$ cat config.mk
export PLATFORM = ihp-sg13g2
export DESIGN_NAME = rca_seq_ctrl
export DESIGN_NICKNAME = d
export VERILOG_FILES = /design/src/rtl/rca_pkg.sv /design/src/rtl/ripple_carry_adder.sv /design/src/rtl/rca_seq_ctrl.sv
export SDC_FILE = /design/constraint.sdc
export NUM_CORES = 1
export LEC_CHECK = 0
export ABC_CLOCK_PERIOD_IN_PS = 2500
export BUFFER_PORTS_ARGS = -buffer_cell sg13g2_buf_2
export CORE_MARGIN = 20
export CORE_UTILIZATION = 60
export CTS_CLUSTER_SIZE = 4
export DETAILED_ROUTE_END_ITERATION = 16
export PLACE_DENSITY = 0.87
export SLEW_MARGIN = 20
export SYNTH_ARGS = -nofsm -noshare
export SYNTH_HDL_FRONTEND = slang
export SYNTH_HIERARCHICAL = 1
export SYNTH_SLANG_ARGS = --single-unit
$ cat constraint.sdc
create_clock -name clk -period 2.5 [get_ports clk]
set_input_delay 0.125 -clock clk [delete_from_list [all_inputs] [get_ports clk]]
set_output_delay 0.125 -clock clk [all_outputs]
set_load 0.005 [all_outputs]
$ cat src/rtl/rca_pkg.sv
// Shared definitions for the sequential ripple-carry adder controller.
//   rca_state_t : controller state encoding (IDLE / ADD / DONE)
//   DEF_SIZE    : default chunk width in bits
//   DEF_CHUNKS  : default number of chunks per operand
package rca_pkg;

    typedef enum logic [1:0] {
        IDLE = 2'd0,
        ADD  = 2'd1,
        DONE = 2'd2
    } rca_state_t;

    localparam int DEF_SIZE   = 4;
    localparam int DEF_CHUNKS = 4;

endpackage

$ cat src/rtl/ripple_carry_adder.sv
// Plain SIZE-bit ripple-carry adder built from a chain of full adders.
// Ports:
//   a, b : SIZE-bit addends
//   cin  : carry into bit 0
//   s    : SIZE-bit sum
//   co   : carry out of the most significant bit
module ripple_carry_adder #(
    parameter int SIZE = 4
) (
    input  logic [SIZE-1:0] a,
    input  logic [SIZE-1:0] b,
    input  logic            cin,
    output logic [SIZE-1:0] s,
    output logic            co
);

    logic [SIZE:0] c;

    assign c[0] = cin;

    for (genvar i = 0; i < SIZE; i++) begin : g_fa
        assign s[i]   = a[i] ^ b[i] ^ c[i];
        assign c[i+1] = (a[i] & b[i]) | (c[i] & (a[i] ^ b[i]));
    end

    assign co = c[SIZE];

endmodule

$ cat src/rtl/rca_seq_ctrl.sv
// Sequential multi-chunk adder: one shared SIZE-bit ripple-carry slice is
// reused over CHUNKS cycles to form a W = SIZE*CHUNKS bit sum.
// Ports:
//   clk, rst     : clock, synchronous active-high reset
//   start_valid  : request an addition            (in)
//   start_ready  : controller can accept a request (out)
//   A, B, Cin    : operands, captured on acceptance
//   res_valid    : S/Cout hold a finished result   (out)
//   res_ready    : consumer takes the result       (in)
//   S, Cout      : W-bit sum and final carry
//   busy         : operation in progress or result pending
//   dbg_state    : current controller state (rca_state_t encoding)
//
// Handshakes: a transfer happens on a rising edge where valid and ready are
// both high. start_ready is high only in IDLE, so a request is accepted on the
// first edge with start_valid=1 while idle; requests at other times are
// dropped, not queued. res_valid stays high with S/Cout stable until an edge
// with res_ready=1; res_ready has no effect while res_valid is low.
// Every output comes straight from a register.
module rca_seq_ctrl
    import rca_pkg::*;
#(
    parameter int SIZE   = DEF_SIZE,
    parameter int CHUNKS = DEF_CHUNKS
) (
    input  logic                 clk,
    input  logic                 rst,
    input  logic                 start_valid,
    output logic                 start_ready,
    input  logic [SIZE*CHUNKS-1:0] A,
    input  logic [SIZE*CHUNKS-1:0] B,
    input  logic                 Cin,
    output logic                 res_valid,
    input  logic                 res_ready,
    output logic [SIZE*CHUNKS-1:0] S,
    output logic                 Cout,
    output logic                 busy,
    output logic [1:0]           dbg_state
);

    localparam int W    = SIZE * CHUNKS;
    // Keep at least one index bit so CHUNKS=1 still builds.
    localparam int IDXW = (CHUNKS > 1) ? $clog2(CHUNKS) : 1;
    localparam logic [IDXW-1:0] LAST_IDX = IDXW'(CHUNKS - 1);

    rca_state_t      state;
    logic [IDXW-1:0] idx;
    logic            carry;
    logic [W-1:0]    a_reg;
    logic [W-1:0]    b_reg;
    logic [W-1:0]    s_reg;
    logic            cout_reg;

    logic [SIZE-1:0] slice_a;
    logic [SIZE-1:0] slice_b;
    logic [SIZE-1:0] slice_s;
    logic            slice_co;

    // Chunk selection for the shared slice; idx only advances in ADD.
    assign slice_a = a_reg[idx*SIZE +: SIZE];
    assign slice_b = b_reg[idx*SIZE +: SIZE];

    ripple_carry_adder #(
        .SIZE (SIZE)
    ) u_slice (
        .a   (slice_a),
        .b   (slice_b),
        .cin (carry),
        .s   (slice_s),
        .co  (slice_co)
    );

    always_ff @(posedge clk) begin
        if (rst) begin
            state       <= IDLE;
            idx         <= '0;
            carry       <= 1'b0;
            a_reg       <= '0;
            b_reg       <= '0;
            s_reg       <= '0;
            cout_reg    <= 1'b0;
            res_valid   <= 1'b0;
            busy        <= 1'b0;
            start_ready <= 1'b1;
        end else begin
            case (state)
                IDLE: begin
                    if (start_valid) begin
                        a_reg       <= A;
                        b_reg       <= B;
                        carry       <= Cin;
                        idx         <= '0;
                        state       <= ADD;
                        start_ready <= 1'b0;
                        busy        <= 1'b1;
                    end
                end
                ADD: begin
                    // Partial sum chunks land in S as they are produced.
                    s_reg[idx*SIZE +: SIZE] <= slice_s;
                    carry                   <= slice_co;
                    if (idx == LAST_IDX) begin
                        cout_reg  <= slice_co;
                        res_valid <= 1'b1;
                        state     <= DONE;
                    end else begin
                        idx <= idx + IDXW'(1);
                    end
                end
                DONE: begin
                    if (res_ready) begin
                        res_valid   <= 1'b0;
                        busy        <= 1'b0;
                        start_ready <= 1'b1;
                        state       <= IDLE;
                    end
                end
                default: begin
                    state       <= IDLE;
                    res_valid   <= 1'b0;
                    busy        <= 1'b0;
                    start_ready <= 1'b1;
                end
            endcase
        end
    end

    assign S         = s_reg;
    assign Cout      = cout_reg;
    assign dbg_state = state;

endmodule
==> impl_metrics.csv, run 1 <==
group,metric,value,unit
outcome,outcome,"complete, but fails checks",
outcome,violations,"max-fanout violations",
die,die_h,135,µm
critical_path,worst-path-max-fanout,8,
detailed_routing,drtIter0Drc,231,
place,placed_cell_area,6290,µm²
die,io_pins,59,
critical_path,crit_chain,"buf_1, mux4_1, a22oi_1, a21oi_2, o21ai_1, nand2_1, xnor2_1, nor2b_1, mux2_1",
die,coreArea,8580,µm²
detailed_routing,via_count,2825,
global_routing,grt_use_total,9.82,%
global_routing,antenna_found_initial,0,
cts,clock_latency,0.33,ns
detailed_routing,ant_nets,0,
pwr,combPwrFrac,9.8,%
sta,setup_viol_count_final,0,
cts,cts.sinks,57,
cts,path_clk_slew,0.03,ns
logic_synthesis,avgSynthCellArea,17.8,µm²
detailed_routing,routed_wirelength,12500,µm
finish,layout.nets,512,
cts,cts_setup_buffers,0,
logic_synthesis,yosysWarningCount,4,
place,io_buffers,58,
detailed_routing,avgRoutedWirePerCell,26.1,µm
die,initial_core_util,62.9,%
cts,hold_buffers,32,
sta,slew-limit-headroom,89.5,%
pwr,power.switching,406,µW
finish,stdcell_count,480,
place,dp_worst_setup_slack,0.851,ns
global_routing,grt_max_degree,17,
cts,numCtsBuffers,17,
finish,drive_gt1_share,16.7,%
pwr,seqPwrFrac,56.9,%
place,place.gp.congestion,0.513,
global_routing,grt_pass1_vias,2785,
logic_synthesis,netlist_instances,303,
finish,syn2layout_area_growth,34.4,%
sta,fin_setup_tns,0,ns
detailed_routing,vias_per_cell,5.89,
sta,setup_slack,0.732,ns
place,dp.cells,424,
critical_path,endpoint_kind,"flop",
cts,root_buffer,"buf_4",
critical_path,cp.arrival,1.98,ns
cts,htreeDepth,4,
sta,worstMarginPinSlew,0.263,ns
critical_path,cp_slowest_cell,"mux4_1",
job,timing.max_cap.violations,0,
die,taps,0,
logic_synthesis,syn_area,5390,µm²
critical_path,cpPeakStageDelay,0.33,ns
die,rows,24,
detailed_routing,drt_pass1_iterations,4,
place,post-dp-hpwl,8300,µm
sta,final_hold_viol_count,0,
finish,antennaDiodeCount,0,
critical_path,critPathLaunchType,"flop",
critical_path,path_class,"flop to flop",
sta,min_period,1.77,ns
pwr,clock_power_share,33.2,%
pwr,internal_power,1880,µW
global_routing,grt_pass1_wl,19000,µm
sta,rsz0062_at_grt,"no",
pwr,total_power,2290,µW
critical_path,crit_required,2.71,ns
pwr,netSwitchingFraction,17.7,%
min_path,hold_path_class,"primary input to flop",
sta,max_freq,566,MHz
cts,cts_tree,"done",
finish,final_cell_area,7250,µm²
sta,drv_slew,0,
sta,clock_skew,0.00682,ns
critical_path,crit_buf_inv,1,
pwr,irDropWorstVdd,0.00451,V
die,die_x,135,µm
pwr,leakage,0.140,µW
logic_synthesis,seq_area_frac_synth,51.8,%
cts,cts_max_path_buffers,2,
sta,min_period_over_period,70.7,%
cts,ctsResizeCount,0,
die,dieArea,18200,µm²
critical_path,crit_family,"multiplexers",
detailed_routing,drc,0,
pwr,p_per_area,316,nW/µm²
sta,drv_fanout,1,
logic_synthesis,ys_types,27,
global_routing,grt_overflow,0,
logic_synthesis,ys_ff_latch,57,
cells in the final DEF, fill, tap and decap left out, types with 3 or more instances in the layout:
cell            n
tiehi          57
buf_2          58
mux4_1          8
buf_1          35
a21oi_1        46
nand2b_1        3
mux2_1          8
inv_1          13
nor2_1          7
nand2_1         8
a22oi_1         3
o21ai_1        52
nand3_1        41
xnor2_1         7
nor2b_1        16
dlygate4sd3_1  32
dfrbpq_1       57
buf_8          16
layout make-up:
type                    instances  area [µm²]
clock buffers                  17         392
clock inverters                 7        38.1
fillers                       302        1330
inverters                       6        32.7
multi-input cells             211        2280
flip-flops and latches         57        2790
tie cells                      57         414
repair buffers                125        1300
power by group through the flow:
stage               sequential (µW)  clock (µW)  combinational [µW]
floorplan                      1310           0                 134
global placement               1310           0                 179
detailed placement             1310           0                 184
CTS                            1300         765                 216
global route                   1310         814                 244
finish                         1300         761                 225
stage by stage:
stage | hold slack (ns) | util, %
2_1_floorplan | 0.232 | -
3_3_place_gp | 0.295 | 73.4
3_5_place_dp | 0.302 | 73.4
4_1_cts | 0.00538 | 84.5
5_1_grt | 0.0167 | 84.5
6_report | 0.0251 | 84.5
synthesized netlist by cell type:
cell	n	area share [%]
a21oi_1	46	7.7
a21oi_2	1	0.27
a221oi_1	1	0.27
a22oi_1	3	0.60
and2_1	2	0.34
buf_1	8	1.1
buf_2	15	2.5
buf_4	3	0.81
buf_8	2	0.87
dfrbpq_1	57	52
inv_1	6	0.61
mux2_1	8	2.7
mux4_1	8	5.7
nand2_1	8	1.1
nand2b_1	3	0.50
nand2b_2	1	0.27
nand3_1	41	6.9
nor2_1	7	0.94
nor2b_1	16	2.7
nor2b_2	1	0.24
nor3_1	2	0.34
nor3_2	2	0.61
o21ai_1	52	8.7
or2_1	1	0.17
tiehi	1	0.13
xnor2_1	7	1.9
xor2_1	1	0.27
kinds of logic (layout without fill, tap and decap cells):
family	Yosys count	in the layout	share of synthesized area [%]
AOI/OAI and AO/OA	103	103	17.6
xor gates and xnor gates	8	8	2.15
buffers and inverters	34	155	5.89
DFF	57	57	51.8
muxes	16	16	8.34
other	1	57	0.135
and+or+nand+nor	84	84	14.1
worst register-to-register path, stage by stage, from the launching register on:
cell      delay, ns
dfrbpq_1       0.18
buf_1          0.23
mux4_1         0.34
a22oi_1        0.12
a21oi_2        0.12
o21ai_1        0.13
nand2_1        0.09
xnor2_1        0.14
nor2b_1        0.17
mux2_1         0.12
layer usage:
layer | routed length (µm) | global-route usage, % | part of all wire (%) | vias up
Metal4 | 911 | 0.264 | 7.3 | 3
Metal1 | - | - | - | 1429
Metal5 | 15 | 0 | 0.12 | -
Metal2 | 6840 | 28.4 | 55 | 1273
Metal3 | 4750 | 12.7 | 38 | 120
final timing paths:
path                from        end  slack [ns]  cells past startpoint
setup / recovery  idx[1]      S[11]        0.73                      9
hold reg to reg     S[7]       S[7]        0.31                      2
hold / removal     B[12]  b_reg[12]        0.03                      3
setup reg to reg  idx[1]      S[11]        0.73                      9
Note: power is estimated with default switching activity, not from simulation.
==> run 2, diff against run 1 <==
ABC_CLOCK_PERIOD_IN_PS = 1800   (was 2500)
CORE_UTILIZATION = 56   (was 60)
PLACE_DENSITY = 0.82   (was 0.87)
clock period = 1.8 ns   (was 2.5 ns; I/O delays follow)
==> impl_metrics.csv, run 2 (same netlist as run 1, synthesis figures left out) <==
group,metric,value,unit
sta,min_period,1.69,ns
critical_path,reg2reg_slack,0.11,ns
min_path,hold_path_depth,4,
cts,cts_tree,"done",
min_path,min-delay-start,"start_valid",
critical_path,reg2reg_depth,8,
cts,clock_latency,0.34,ns
place,post-dp-hpwl,8330,µm
finish,syn2layout_area_growth,35.4,%
critical_path,worstReg2RegStart,"idx[0]",
critical_path,r2r-end,"S[3]",
detailed_routing,drc,0,
detailed_routing,avgRoutedWirePerCell,24.9,µm
job,timing.max_cap.violations,0,
place,place.gp.congestion,0.518,
outcome,outcome,"complete, but fails checks",
die,dieArea,19100,µm²
pwr,seqPwrFrac,57.1,%
critical_path,crit_buf_inv,0,
critical_path,crit_chain,"mux4_1, o21ai_1, a21oi_2, o21ai_1, nand2_1, xnor2_1, nor2b_1, mux2_1",
die,coreArea,9250,µm²
die,io_pins,59,
cts,htreeDepth,4,
place,placed_cell_area,6300,µm²
die,rows,25,
critical_path,critPathLaunchType,"flop",
detailed_routing,routed_wirelength,12100,µm
detailed_routing,drtIter0Drc,221,
sta,clock_skew,0.00900,ns
detailed_routing,metal4_length,854,µm
min_path,hold_path_class,"primary input to flop",
pwr,clock_power_share,33.2,%
pwr,power.switching,555,µW
global_routing,grt_overflow,0,
pwr,leakage,0.179,µW
cts,ctsResizeCount,0,
finish,layout.nets,516,
pwr,internal_power,2620,µW
detailed_routing,vias_per_cell,5.77,
cts,path_clk_slew,0.03,ns
global_routing,antenna_found_initial,0,
die,taps,0,
die,die_x,138,µm
critical_path,path_class,"flop to flop",
cts,numCtsBuffers,17,
place,dp_worst_setup_slack,0.142,ns
detailed_routing,via_count,2794,
pwr,netSwitchingFraction,17.5,%
sta,rsz0062_at_grt,"no",
sta,whs,0.0920,ns
detailed_routing,drt_pass1_iterations,4,
finish,final_cell_area,7300,µm²
cts,root_buffer,"buf_4",
global_routing,grt_use_total,8.67,%
critical_path,crit_family,"multiplexers",
finish,final_cell_mix,"58 x buf_2, 57 x dfrbpq_1, 57 x tiehi",
finish,antennaDiodeCount,0,
place,io_buffers,58,
die,initial_core_util,58.3,%
sta,slew-limit-headroom,90.3,%
sta,setup_viol_count_final,0,
cts,cts.sinks,57,
critical_path,endpoint_kind,"flop",
die,die_h,138,µm
pwr,irDropWorstVdd,0.00402,V
detailed_routing,dr_wl_metal3,4540,µm
pwr,combPwrFrac,9.7,%
pwr,p_per_area,435,nW/µm²
finish,final_common_cell,"buf_2",
min_path,holdPathEnd,"idx[0]",
critical_path,cp_slowest_cell,"mux4_1",
critical_path,cpPeakStageDelay,0.35,ns
sta,final_hold_viol_count,0,
detailed_routing,wl_metal2,6660,µm
sta,min_period_over_period,93.8,%
finish,post-route-util,78.9,%
global_routing,grt_pass1_wl,18500,µm
sta,fin_setup_tns,0,ns
sta,drv_slew,0,
critical_path,cp_common_cell,"o21ai_1",
global_routing,grt_max_degree,17,
finish,drive_gt1_share,16.5,%
detailed_routing,ant_nets,0,
critical_path,cp.arrival,1.90,ns
cts,cts_max_path_buffers,2,
sta,setup_slack,0.111,ns
sta,worstMarginPinSlew,0.243,ns
critical_path,worst-path-max-fanout,6,
global_routing,grt_pass1_vias,2730,
sta,max_freq,592,MHz
sta,drv_fanout,1,
cts,cts_setup_buffers,0,
outcome,violations,"max-fanout violations",
critical_path,crit_required,2.01,ns
run 2: changes by cell type in the layout (fill, tap and decap cells not counted), sizes merged:
cell         change
dlygate4sd3      +3
buf              +1
run 2: what timing repair did:
action,4_1_cts,5_1_grt
hold buffers,35,0
endpoints found under the hold margin,39,0
setup endpoints to repair,0,0
run 2: per-layer routing:
layer	track usage (%)	part of all wire (%)	vias to the layer above
Metal2	24.2	55	1237
Metal5	0	0	-
Metal4	0.679	7.1	0
Metal3	11.6	38	116
Metal1	-	-	1441
run 2: stage by stage:
step | total power, µW | cells
global placement | 2070 | 425
CTS | 3170 | 484
detailed placement | 2080 | 425
finish | 3170 | 484
global route | 3260 | 484
floorplan | 2000 | 359
run 2: how the worst max path moves through the flow:
stage            from    end  slack [ns]  depth (start not counted)
6_report       idx[0]   S[3]        0.11                          8
5_1_grt        idx[0]   S[3]        0.01                          8
4_1_cts        idx[0]   S[3]        0.13                          8
3_5_place_dp   idx[0]  S[11]        0.14                          8
3_3_place_gp   idx[0]   S[3]        0.25                          8
2_1_floorplan  idx[0]  S[11]        0.19                          9
run 2: area by class of cell:
type                            count  area [µm²]
Sequential cell                    57        2790
Multi-Input combinational cell    211        2280
Fill cell                         355        1950
Timing Repair Buffer              129        1360
Tie cell                           57         414
Clock buffer                       17         392
Clock inverter                      7        38.1
Inverter                            6        32.7
run 2: power groups by stage:
stage | sequential [µW] | clock (µW) | combinational, µW
after floorplan | 1810 | 0 | 187
after global placement | 1820 | 0 | 246
after detailed placement | 1830 | 0 | 253
after CTS | 1810 | 1060 | 301
after global routing | 1820 | 1110 | 336
final | 1810 | 1050 | 309
run 2: worst reg2reg max path: stages, from the launching register on:
cell      delay, ns
dfrbpq_1       0.32
mux4_1         0.35
o21ai_1        0.17
a21oi_2        0.14
o21ai_1        0.12
nand2_1        0.08
xnor2_1        0.12
nor2b_1        0.15
mux2_1         0.11
